`src/rtl/i2c_reg_bank.sv`:
```
// Register bank shared by the I2C slave controller and local control logic.
// A round-robin arbiter serializes the two ports; each access takes IDLE -> ACCESS -> RESP.
module i2c_reg_bank #(
    parameter int         NUM_REGS = 32,
    parameter logic [6:0] DEV_ID   = 7'h2A,
    parameter logic [7:0] ID_ADDR  = 8'h14
) (
    input  logic        CLK,
    input  logic        Reset,
    input  logic        i2c_req,
    input  logic        i2c_rnw,
    input  logic [7:0]  i2c_addr,
    input  logic [15:0] i2c_wr_data,
    output logic [15:0] i2c_rd_data,
    output logic        i2c_ack,
    input  logic        loc_req,
    input  logic        loc_rnw,
    input  logic [7:0]  loc_addr,
    input  logic [15:0] loc_wr_data,
    output logic [15:0] loc_rd_data,
    output logic        loc_ack,
    output logic        err
);

    localparam int AW = (NUM_REGS > 1) ? $clog2(NUM_REGS) : 1;
    localparam logic PORT_I2C = 1'b0;
    localparam logic PORT_LOC = 1'b1;

    typedef enum logic [1:0] {IDLE, ACCESS, RESP} state_t;

    state_t      state_reg;
    logic        grant_reg;
    logic        last_grant_reg;
    logic        rnw_reg;
    logic [7:0]  addr_reg;
    logic [15:0] wdata_reg;
    logic [15:0] data_reg;
    logic        err_flag_reg;
    logic [15:0] regs_reg [NUM_REGS];

    logic pick_loc;
    logic in_range;
    logic id_block;
    logic wr_en;

    // Local wins only when I2C is idle or I2C was the last port served.
    assign pick_loc = loc_req && (!i2c_req || (last_grant_reg == PORT_I2C));
    assign in_range = ({1'b0, addr_reg} < 9'(NUM_REGS));
    assign id_block = (grant_reg == PORT_I2C) && (addr_reg == ID_ADDR);
    assign wr_en    = (state_reg == ACCESS) && !rnw_reg && in_range && !id_block;

    always_ff @(posedge CLK) begin
        if (Reset) begin
            for (int i = 0; i < NUM_REGS; i++) begin
                regs_reg[i] <= (i == int'(ID_ADDR)) ? {9'b0, DEV_ID} : 16'h0000;
            end
        end else if (wr_en) begin
            regs_reg[addr_reg[AW-1:0]] <= wdata_reg;
        end
    end

    always_ff @(posedge CLK) begin
        if (Reset) begin
            state_reg      <= IDLE;
            grant_reg      <= PORT_I2C;
            last_grant_reg <= PORT_LOC;
            rnw_reg        <= 1'b0;
            addr_reg       <= 8'h00;
            wdata_reg      <= 16'h0000;
            data_reg       <= 16'h0000;
            err_flag_reg   <= 1'b0;
            i2c_rd_data    <= 16'h0000;
            i2c_ack        <= 1'b0;
            loc_rd_data    <= 16'h0000;
            loc_ack        <= 1'b0;
            err            <= 1'b0;
        end else begin
            i2c_ack <= 1'b0;
            loc_ack <= 1'b0;
            err     <= 1'b0;
            case (state_reg)
                IDLE: begin
                    if (i2c_req || loc_req) begin
                        grant_reg      <= pick_loc;
                        last_grant_reg <= pick_loc;
                        rnw_reg        <= pick_loc ? loc_rnw     : i2c_rnw;
                        addr_reg       <= pick_loc ? loc_addr    : i2c_addr;
                        wdata_reg      <= pick_loc ? loc_wr_data : i2c_wr_data;
                        state_reg      <= ACCESS;
                    end
                end
                ACCESS: begin
                    if (rnw_reg) begin
                        data_reg <= in_range ? regs_reg[addr_reg[AW-1:0]] : 16'h0000;
                    end
                    err_flag_reg <= !in_range || (!rnw_reg && id_block);
                    state_reg    <= RESP;
                end
                RESP: begin
                    if (grant_reg == PORT_LOC) begin
                        loc_ack <= 1'b1;
                        if (rnw_reg) loc_rd_data <= data_reg;
                    end else begin
                        i2c_ack <= 1'b1;
                        if (rnw_reg) i2c_rd_data <= data_reg;
                    end
                    err       <= err_flag_reg;
                    state_reg <= IDLE;
                end
                default: state_reg <= IDLE;
            endcase
        end
    end

endmodule

```
`config.mk`:
```
export PLATFORM = asap7
export DESIGN_NAME = i2c_reg_bank
export DESIGN_NICKNAME = d
export VERILOG_FILES = /design/src/rtl/i2c_reg_bank.sv
export SDC_FILE = /design/constraint.sdc
export NUM_CORES = 1
export LEC_CHECK = 0
export BUFFER_PORTS_ARGS = -buffer_cell BUFx2_ASAP7_75t_R
export CORE_MARGIN = 1
export CORE_UTILIZATION = 62
export CORNER = TC
export CTS_CLUSTER_DIAMETER = 25
export DETAILED_ROUTE_END_ITERATION = 12
export GPL_TIMING_DRIVEN = 0
export PLACE_DENSITY_LB_ADDON = 0.3
export RECOVER_POWER = 100
export SYNTH_ARGS = -nofsm -noshare
export SYNTH_HDL_FRONTEND = slang
export SYNTH_SLANG_ARGS = --single-unit
export TNS_END_PERCENT = 10
```
`constraint.sdc`:
```
# times in ps, capacitances in fF
create_clock -name CLK -period 725 [get_ports CLK]
set_input_delay 217.5 -clock CLK [delete_from_list [all_inputs] [get_ports CLK]]
set_output_delay 217.5 -clock CLK [all_outputs]
set_load 1 [all_outputs]
```
==> flow_metrics.tcl, run 1 <==
set metrics [dict create \
    clk_path_buf_depth 3 \
    seqCellArea_sq_um 174 \
    cts.clk_slew.worst_paths_ps 18 \
    cts_tree "done" \
    ys_ff_latch 598 \
    slew_viol_final 0 \
    ant_nets 0 \
    path_max_fanout 10 \
    hpwl_microns 9280 \
    grt_usage_pct 18.4 \
    leakagePower_nw 430 \
    diodes 0 \
    postCtsHoldBufs 0 \
    insertion_delay_ps 97 \
    start_kind "input port" \
    tightest_slew_ps 113 \
    wl_m3_microns 5800 \
    endpoint_kind "flip-flop" \
    crit_family "buffers and inverters" \
    die_w_microns 28.0 \
    finClkSkew_ps 12.8 \
    nets 3369 \
    slowest_stage "AND5x1" \
    largest_reg_flops 512 \
    grt_pass1_wl_microns 17600 \
    cts.sinks 598 \
    area_growth_pct 5.61 \
    ys_warn_count 1 \
    portBuffers 88 \
    avgSynthCellArea_sq_um 0.131 \
    die_area_sq_um 783 \
    multi_input_area_sq_um 205 \
    synth_area_sq_um 419 \
    hold_violations 0 \
    rsz0062_at_grt "false" \
    maxCapViolCount 0 \
    power_density_nw_per_um2 4740 \
    fillers 3324 \
    critical_path.most_common_cell "BUFx2" \
    core_area_sq_um 665 \
    critPathBufInv 4 \
    drc 0 \
    fin_cells 3579 \
    cts_resized 0 \
    synthTopCellsByArea "DFFHQNx1, OAI21x1, OR3x1" \
    yosysTopAreaCellShare_pct 41.6 \
    crit_path_cell_trace "BUFx2, INVx1, AND5x1, BUFx2, NAND2x1, BUFx2, OAI21x1" \
    ys_seq_area_share_pct 41.6 \
    grt_max_degree 26 \
    die_y_microns 28.0 \
    vias_per_cell 9.06 \
    netlist_instances 3191 \
    grt_pass1_vias 28500 \
    place_inst 3517 \
    min_period_ps 484 \
    cts_htree_levels 2 \
    critPathKind "in2reg" \
    gp_congestion 0.753 \
    fp-row-count 95 \
    syn-num-nets 3245 \
    post-synth-top-area-cell "DFFHQNx1" \
    clockRootBuffer "BUFx8" \
    cp.arrival_ps 557 \
    wire_per_inst_microns 3.48 \
    period_share_pct 66.8 \
    outcome "finished, final reports clean" \
    cp_data_required_time_ps 798 \
    slowest_delay_ps 84 \
    ir_drop_mv 2.95 \
    initial_core_util_pct 63.0 \
    cts_setup_buffers 0 \
    vias 32400 \
    finalSetupTns_ps 0 \
    cts_buffers 34 \
    boundaryPins 89 \
    synth.distinct_cells 35 \
    gr-total-overflow 0 \
    hold_class "reg2reg" \
    setup_viol 0 \
    wl_microns 12400 \
    wl_m4_microns 2320 \
    drive_above_1_share_pct 26.6 \
    fmax_mhz 2070 \
    relSlewSlack_pct 64.6 \
    drtPass1Iterations 4 \
    drt_iter0_drc 1182 \
    drt-m2-wl_microns 3560 \
]
-- placed cells by master, fill, tap and decap left out, types with 32 or more instances in the layout --
cell / instances
OR4x1: 43
BUFx3: 42
OAI21x1: 531
BUFx2: 364
OA211x2: 236
INVx1: 235
DFFHQNx1: 598
OR3x1: 522
AO21x1: 96
BUFx16f: 32
NAND2x1: 346
AND2x2: 84
-- area by class of cell --
class	instances	area share, %
well taps	238	1.57
flip-flops and latches	598	39.4
inverters	238	2.37
clock buffers	54	3.00
plain buffers	324	5.62
clock inverters	8	0.214
repair buffers	88	1.45
multi-input cells	2031	46.3
-- Yosys cell counts (all sizes together) --
master and number:
AO33 28, DFFHQN 598, NAND2 352, OR4 43, OA21 26, NOR2 15
AOI21 6, OA211 236, AO222 1, AOI22 7, OAI21 531, OR3 522
AO32 20, AND3 27, AND2 84, INV 238, BUF 324, AO221 3
OR5 1, AND4 3, NAND3 1, AND5 3, OR2 26, AO21 96
-- through the flow --
stage / worst slack, ps / power [W] / hold WS (ps) / util (%) / instance area [sq um]
global placement: 236 / 0.00138 / 58.3 / 65.0 / 432
floorplan: 302 / 0.00129 / 55.6 / - / 419
global route: 252 / 0.00212 / 59.7 / 66.5 / 442
CTS: 322 / 0.00208 / 60.0 / 67.1 / 446
finish: 241 / 0.00210 / 59.2 / 66.5 / 442
detailed placement: 235 / 0.00139 / 60.3 / 65.0 / 432
-- cell families (layout without fill, tap and decap cells) --
logic type,after synthesis,after routing,share of synthesized area [%]
AOI/OAI and AO/OA,954,954,26.1
DFF,598,598,41.6
buffers and inverters,562,712,8.86
and+or+nand+nor,1077,1077,23.4
-- metal layers --
layer / part of all wire, % / global-route usage [%]
M4: 19 / 9.30
M5: 5.6 / 6.64
M7: 0.032 / 0
M3: 47 / 35.8
M6: 0.59 / 0.424
M2: 29 / 38.5
-- worst paths after layout --
path | startpoint | endpoint | slack [ps] | depth (start not counted)
max | Reset | regs_reg[13][12] | 241 | 7
min reg2reg | err_flag_reg | err | 59 | 1
min | err_flag_reg | err | 59 | 1
max reg2reg | addr_reg[3] | regs_reg[20][10] | 278 | 7
-- power by group --
part	internal (W)	switching, W	total (W)
sequential	0.000990	0.00000690	0.000997
combinational	0.000118	0.000246	0.000364
clock	0.000383	0.000354	0.000737
Note: power is estimated with default switching activity, not from simulation.
==> run 2, diff against run 1 <==
Clock period 725 ps to 460 ps, I/O delays scaled along.
==> run 2 against run 1 <==
- highest routed layer unchanged
- largest cell class unchanged
- critical path type is now reg2reg
- core utilization grew 0.088 points
- flip-flop and latch count unchanged
- cell count stayed put
- critical path depth is 1 higher
- global-route usage unchanged
- via count increased by 0.52%
- critical endpoint is now data_reg[7]
- first-iteration DRC count is 9.7% lower
- clock skew fell by 1.3 ps
- worst hold slack better by 0.73 ps
==> flow_metrics.tcl, run 2 (synthesized netlist as in run 1, its figures left out) <==
set metrics [dict create \
    outcome "finished, final reports clean" \
    endpoint_kind "flip-flop" \
    hold_class "reg2reg" \
    crit_family "compound AO/OA/AOI/OAI gates" \
    power_density_nw_per_um2 7470 \
    cts.clk_slew.worst_paths_ps 18 \
    core_area_sq_um 665 \
    cp_data_required_time_ps 543 \
    tightest_slew_ps 124 \
    cts_resized 0 \
    leakagePower_nw 431 \
    vias_per_cell 9.11 \
    drtPass1Iterations 4 \
    seqCellArea_sq_um 174 \
    period_share_pct 91.9 \
    fp-row-count 95 \
    finClkSkew_ps 11.5 \
    die_w_microns 28.0 \
    start_kind "flip-flop" \
    relSlewSlack_pct 61.3 \
    grt_usage_pct 18.4 \
    grt_pass1_wl_microns 17600 \
    maxCapViolCount 0 \
    min_period_ps 423 \
    wl_microns 12500 \
    regToRegSetupSlack_ps 37 \
    insertion_delay_ps 97 \
    slowest_stage "DFFHQNx1" \
    nets 3369 \
    cts.sinks 598 \
    critPathKind "reg2reg" \
    grt_max_degree 26 \
    slew_viol_final 0 \
    drc 0 \
    ir_drop_mv 4.65 \
    mostFrequentLayoutCells "DFFHQNx1, OAI21x1, OR3x1, BUFx2, NAND2x1" \
    die_area_sq_um 783 \
    rsz0062_at_grt "false" \
    portBuffers 88 \
    setup_viol 0 \
    cts_htree_levels 2 \
    final_common_cell "DFFHQNx1" \
    multi_input_area_sq_um 205 \
    area_growth_pct 5.75 \
    fin_cells 3579 \
    cts_setup_buffers 0 \
    gp_congestion 0.753 \
    cts_buffers 34 \
    hold_violations 0 \
    largest_reg_flops 512 \
    drive_above_1_share_pct 26.6 \
    cp.arrival_ps 506 \
    hpwl_microns 9280 \
    cts_tree "done" \
    die_y_microns 28.0 \
    finalSetupTns_ps 0 \
    diodes 0 \
    gr-total-overflow 0 \
    ant_nets 0 \
    clockRootBuffer "BUFx8" \
    initial_core_util_pct 63.0 \
    slowest_delay_ps 56 \
    critPathBufInv 3 \
    crit_path_cell_trace "BUFx2, INVx1, AND2x2, BUFx2, OA211x2, OR4x1, AO32x1, OA211x2" \
    clk_path_buf_depth 3 \
    place_inst 3517 \
    path_max_fanout 10 \
    fmax_mhz 2370 \
    vias 32600 \
    drt_iter0_drc 1067 \
    wire_per_inst_microns 3.48 \
    fillers 3317 \
    boundaryPins 89 \
    grt_pass1_vias 28500 \
    postCtsHoldBufs 0 \
]
-- run 2: changes by cell type in the layout (fill, tap and decap cells not counted) --
cell and delta:
AND5x1 -2, AND3x2 -1, BUFx6f +1, BUFx2 -1
AND3x1 +1, BUFx12f +1, AND5x2 +2, BUFx3 -1
-- run 2: worst reg2reg max path, stage delays in order (launching register included) --
cell	delay, ps
DFFHQNx1	56
BUFx2	38
INVx1	38
AND2x2	49
BUFx2	54
OA211x2	55
OR4x1	47
AO32x1	36
OA211x2	39
-- run 2: final timing paths --
path                 endpoint  cells past startpoint          from
setup / recovery  data_reg[7]                      8     flip-flop
hold / removal            err                      1  err_flag_reg
setup reg to reg  data_reg[7]                      8     flip-flop
hold reg to reg           err                      1  err_flag_reg
-- run 2: layer usage --
metal | up-vias | GRT usage [%] | wire length (microns)
M1 | 11300 | - | -
M2 | 17500 | 38.5 | 3590
M3 | 3264 | 35.8 | 5780
M4 | 504 | 9.30 | 2310
M5 | 56 | 6.64 | 700
M6 | 4 | 0.424 | 73
M7 | - | 0 | 5
-- run 2: layout make-up --
cell class	instances	share of cell area, %
Clock buffer	54	2.99
Sequential cell	598	39.4
Tap cell	238	1.57
Multi-Input combinational cell	2031	46.4
Clock inverter	8	0.214
Buffer	324	5.67
Inverter	238	2.37
Timing Repair Buffer	88	1.45
-- run 2: report_power, final --
part | leakage (nW) | internal [W] | switching (W)
Clock | 21.1 | 0.000603 | 0.000557
Sequential | 131 | 0.00156 | 0.0000111
Combinational | 279 | 0.000185 | 0.000388
-- run 2: per-stage QoR --
| step | total power, W | area [sq um] | util, % | setup slack, ps | hold WS (ps) |
|---|---|---|---|---|---|
| floorplan | 0.00204 | 419 | - | 116 | 55.6 |
| detailed placement | 0.00218 | 432 | 65.0 | 49.5 | 60.3 |
| finish | 0.00331 | 443 | 66.6 | 37.3 | 60.0 |
| global route | 0.00334 | 443 | 66.6 | 45.1 | 59.7 |
| CTS | 0.00328 | 446 | 67.1 | 90.5 | 60.0 |
| global placement | 0.00218 | 432 | 65.0 | 50.7 | 58.3 |
==> run 3, diff against run 2 <==
Settings changed: BUFFER_PORTS_ARGS -buffer_cell BUFx2_ASAP7_75t_R to default, DONT_BUFFER_PORTS from default to 1.
==> run 3 against run 2 <==
- clock power is 5% lower
- non-clock buffer count down 88
- global-route usage is 0.25 points lower
- combinational power decreased by 2%
- flip-flop and latch count stayed put
- critical path type unchanged
- critical endpoint unchanged
- largest cell class unchanged
==> flow_metrics.tcl, run 3 (synthesized netlist as in run 1, its figures left out) <==
set metrics [dict create \
    finalSetupTns_ps 0 \
    boundaryPins 89 \
    wl_microns 12300 \
    cts_resized 0 \
    min_period_ps 422 \
    drt_iter0_drc 903 \
    setup_viol 0 \
    outcome "finished, final reports clean" \
    hold_class "in2reg" \
    mostFrequentLayoutCells "DFFHQNx1, OAI21x1, OR3x1, NAND2x1, BUFx2" \
    grt_pass1_vias 27600 \
    fp-row-count 95 \
    cp.arrival_ps 519 \
    die_area_sq_um 783 \
    gp_congestion 0.743 \
    insertion_delay_ps 108 \
    hold_violations 0 \
    rsz0062_at_grt "false" \
    drt-m2-wl_microns 3600 \
    vias_per_cell 9.20 \
    cts_tree "done" \
    finClkSkew_ps 12.8 \
    ant_nets 0 \
    vias 32100 \
    cts.clk_slew.worst_paths_ps 19 \
    critPathKind "reg2reg" \
    cts_buffers 31 \
    relSlewSlack_pct 63.5 \
    cts_htree_levels 1 \
    grt_pass1_wl_microns 17400 \
    final_common_cell "DFFHQNx1" \
    ir_drop_mv 4.39 \
    die_y_microns 28.0 \
    drc 0 \
    start_kind "flip-flop" \
    min_to "last_grant_reg" \
    fin_area_sq_um 436 \
    fillers 3356 \
    holdWs_ps 53.5 \
    cp_data_required_time_ps 557 \
    portBuffers 0 \
    wire_per_inst_microns 3.54 \
    clockRootBuffer "BUFx8" \
    gr-total-overflow 0 \
    placed_area_sq_um 426 \
    tightest_slew_ps 117 \
    grt_max_degree 26 \
    wl_m3_microns 5830 \
    min_from "i2c_req" \
    regToRegSetupSlack_ps 38 \
    maxCapViolCount 0 \
    endpoint_kind "flip-flop" \
    postCtsHoldBufs 0 \
    slew_viol_final 0 \
    cts_setup_buffers 0 \
    clk_path_buf_depth 3 \
    cts.sinks 598 \
    diodes 0 \
    nets 3278 \
    fin_total_pwr_w 0.00323 \
    r2r-end "data_reg[7]" \
    r2r_cells 8 \
    initial_core_util_pct 63.0 \
    grt_usage_pct 18.1 \
    hold_depth 2 \
    drtPass1Iterations 8 \
    fmax_mhz 2370 \
    final_core_util_pct 65.5 \
    core_area_sq_um 665 \
    power_density_nw_per_um2 7420 \
    period_share_pct 91.8 \
    largest_reg_flops 512 \
    path_max_fanout 10 \
    hpwl_microns 9260 \
    drive_above_1_share_pct 24.7 \
    leakagePower_nw 422 \
    area_growth_pct 4.07 \
    die_w_microns 28.0 \
    wl_m4_microns 2220 \
]
-- run 3: how the worst max path moves through the flow --
stage	from	endpoint	depth (start not counted)
finish	flip-flop	data_reg[7]	8
global route	rnw_reg	regs_reg[27][13]	7
CTS	flip-flop	data_reg[7]	7
detailed placement	Reset	regs_reg[9][11]	6
global placement	Reset	regs_reg[9][11]	6
floorplan	Reset	regs_reg[10][10]	6
-- run 3: cell type report --
| cell class | instances | area, sq um | share of cell area, % |
|---|---|---|---|
| Clock buffer | 48 | 12.1 | 2.78 |
| Tap cell | 238 | 6.94 | 1.59 |
| Buffer | 324 | 25.5 | 5.85 |
| Inverter | 238 | 10.5 | 2.41 |
| Clock inverter | 8 | 0.729 | 0.167 |
| Sequential cell | 598 | 174 | 40.0 |
| Multi-Input combinational cell | 2031 | 206 | 47.2 |
-- run 3: per-stage QoR --
stage / cells / setup slack (ps)
after global routing: 3485 / 39.7
after CTS: 3485 / 87.4
after global placement: 3429 / 72.4
after floorplan: 3191 / 116
final: 3485 / 37.8
after detailed placement: 3429 / 71.6
-- run 3: power by group --
part           total, W  internal, W  switching, W
Sequential      0.00157      0.00156     0.0000110
Clock           0.00110     0.000555      0.000547
Combinational  0.000562     0.000179      0.000383
Total           0.00323      0.00229      0.000941
-- run 3: per-layer routing --
| layer | part of all wire, % | GRT usage [%] |
|---|---|---|
| M3 | 47 | 36.3 |
| M7 | 0 | 0 |
| M2 | 29 | 38.7 |
| M4 | 18 | 8.29 |
| M6 | 0.33 | 0.0864 |
| M5 | 5.3 | 5.57 |
-- run 3: worst max-delay path, stage by stage, from the launching register on --
cell and delay (ps):
DFFHQNx1 57, BUFx2 37, INVx1 34, AND2x2 47
BUFx2 51, OA211x2 55, OR4x1 47, AO32x1 35
OA211x2 40
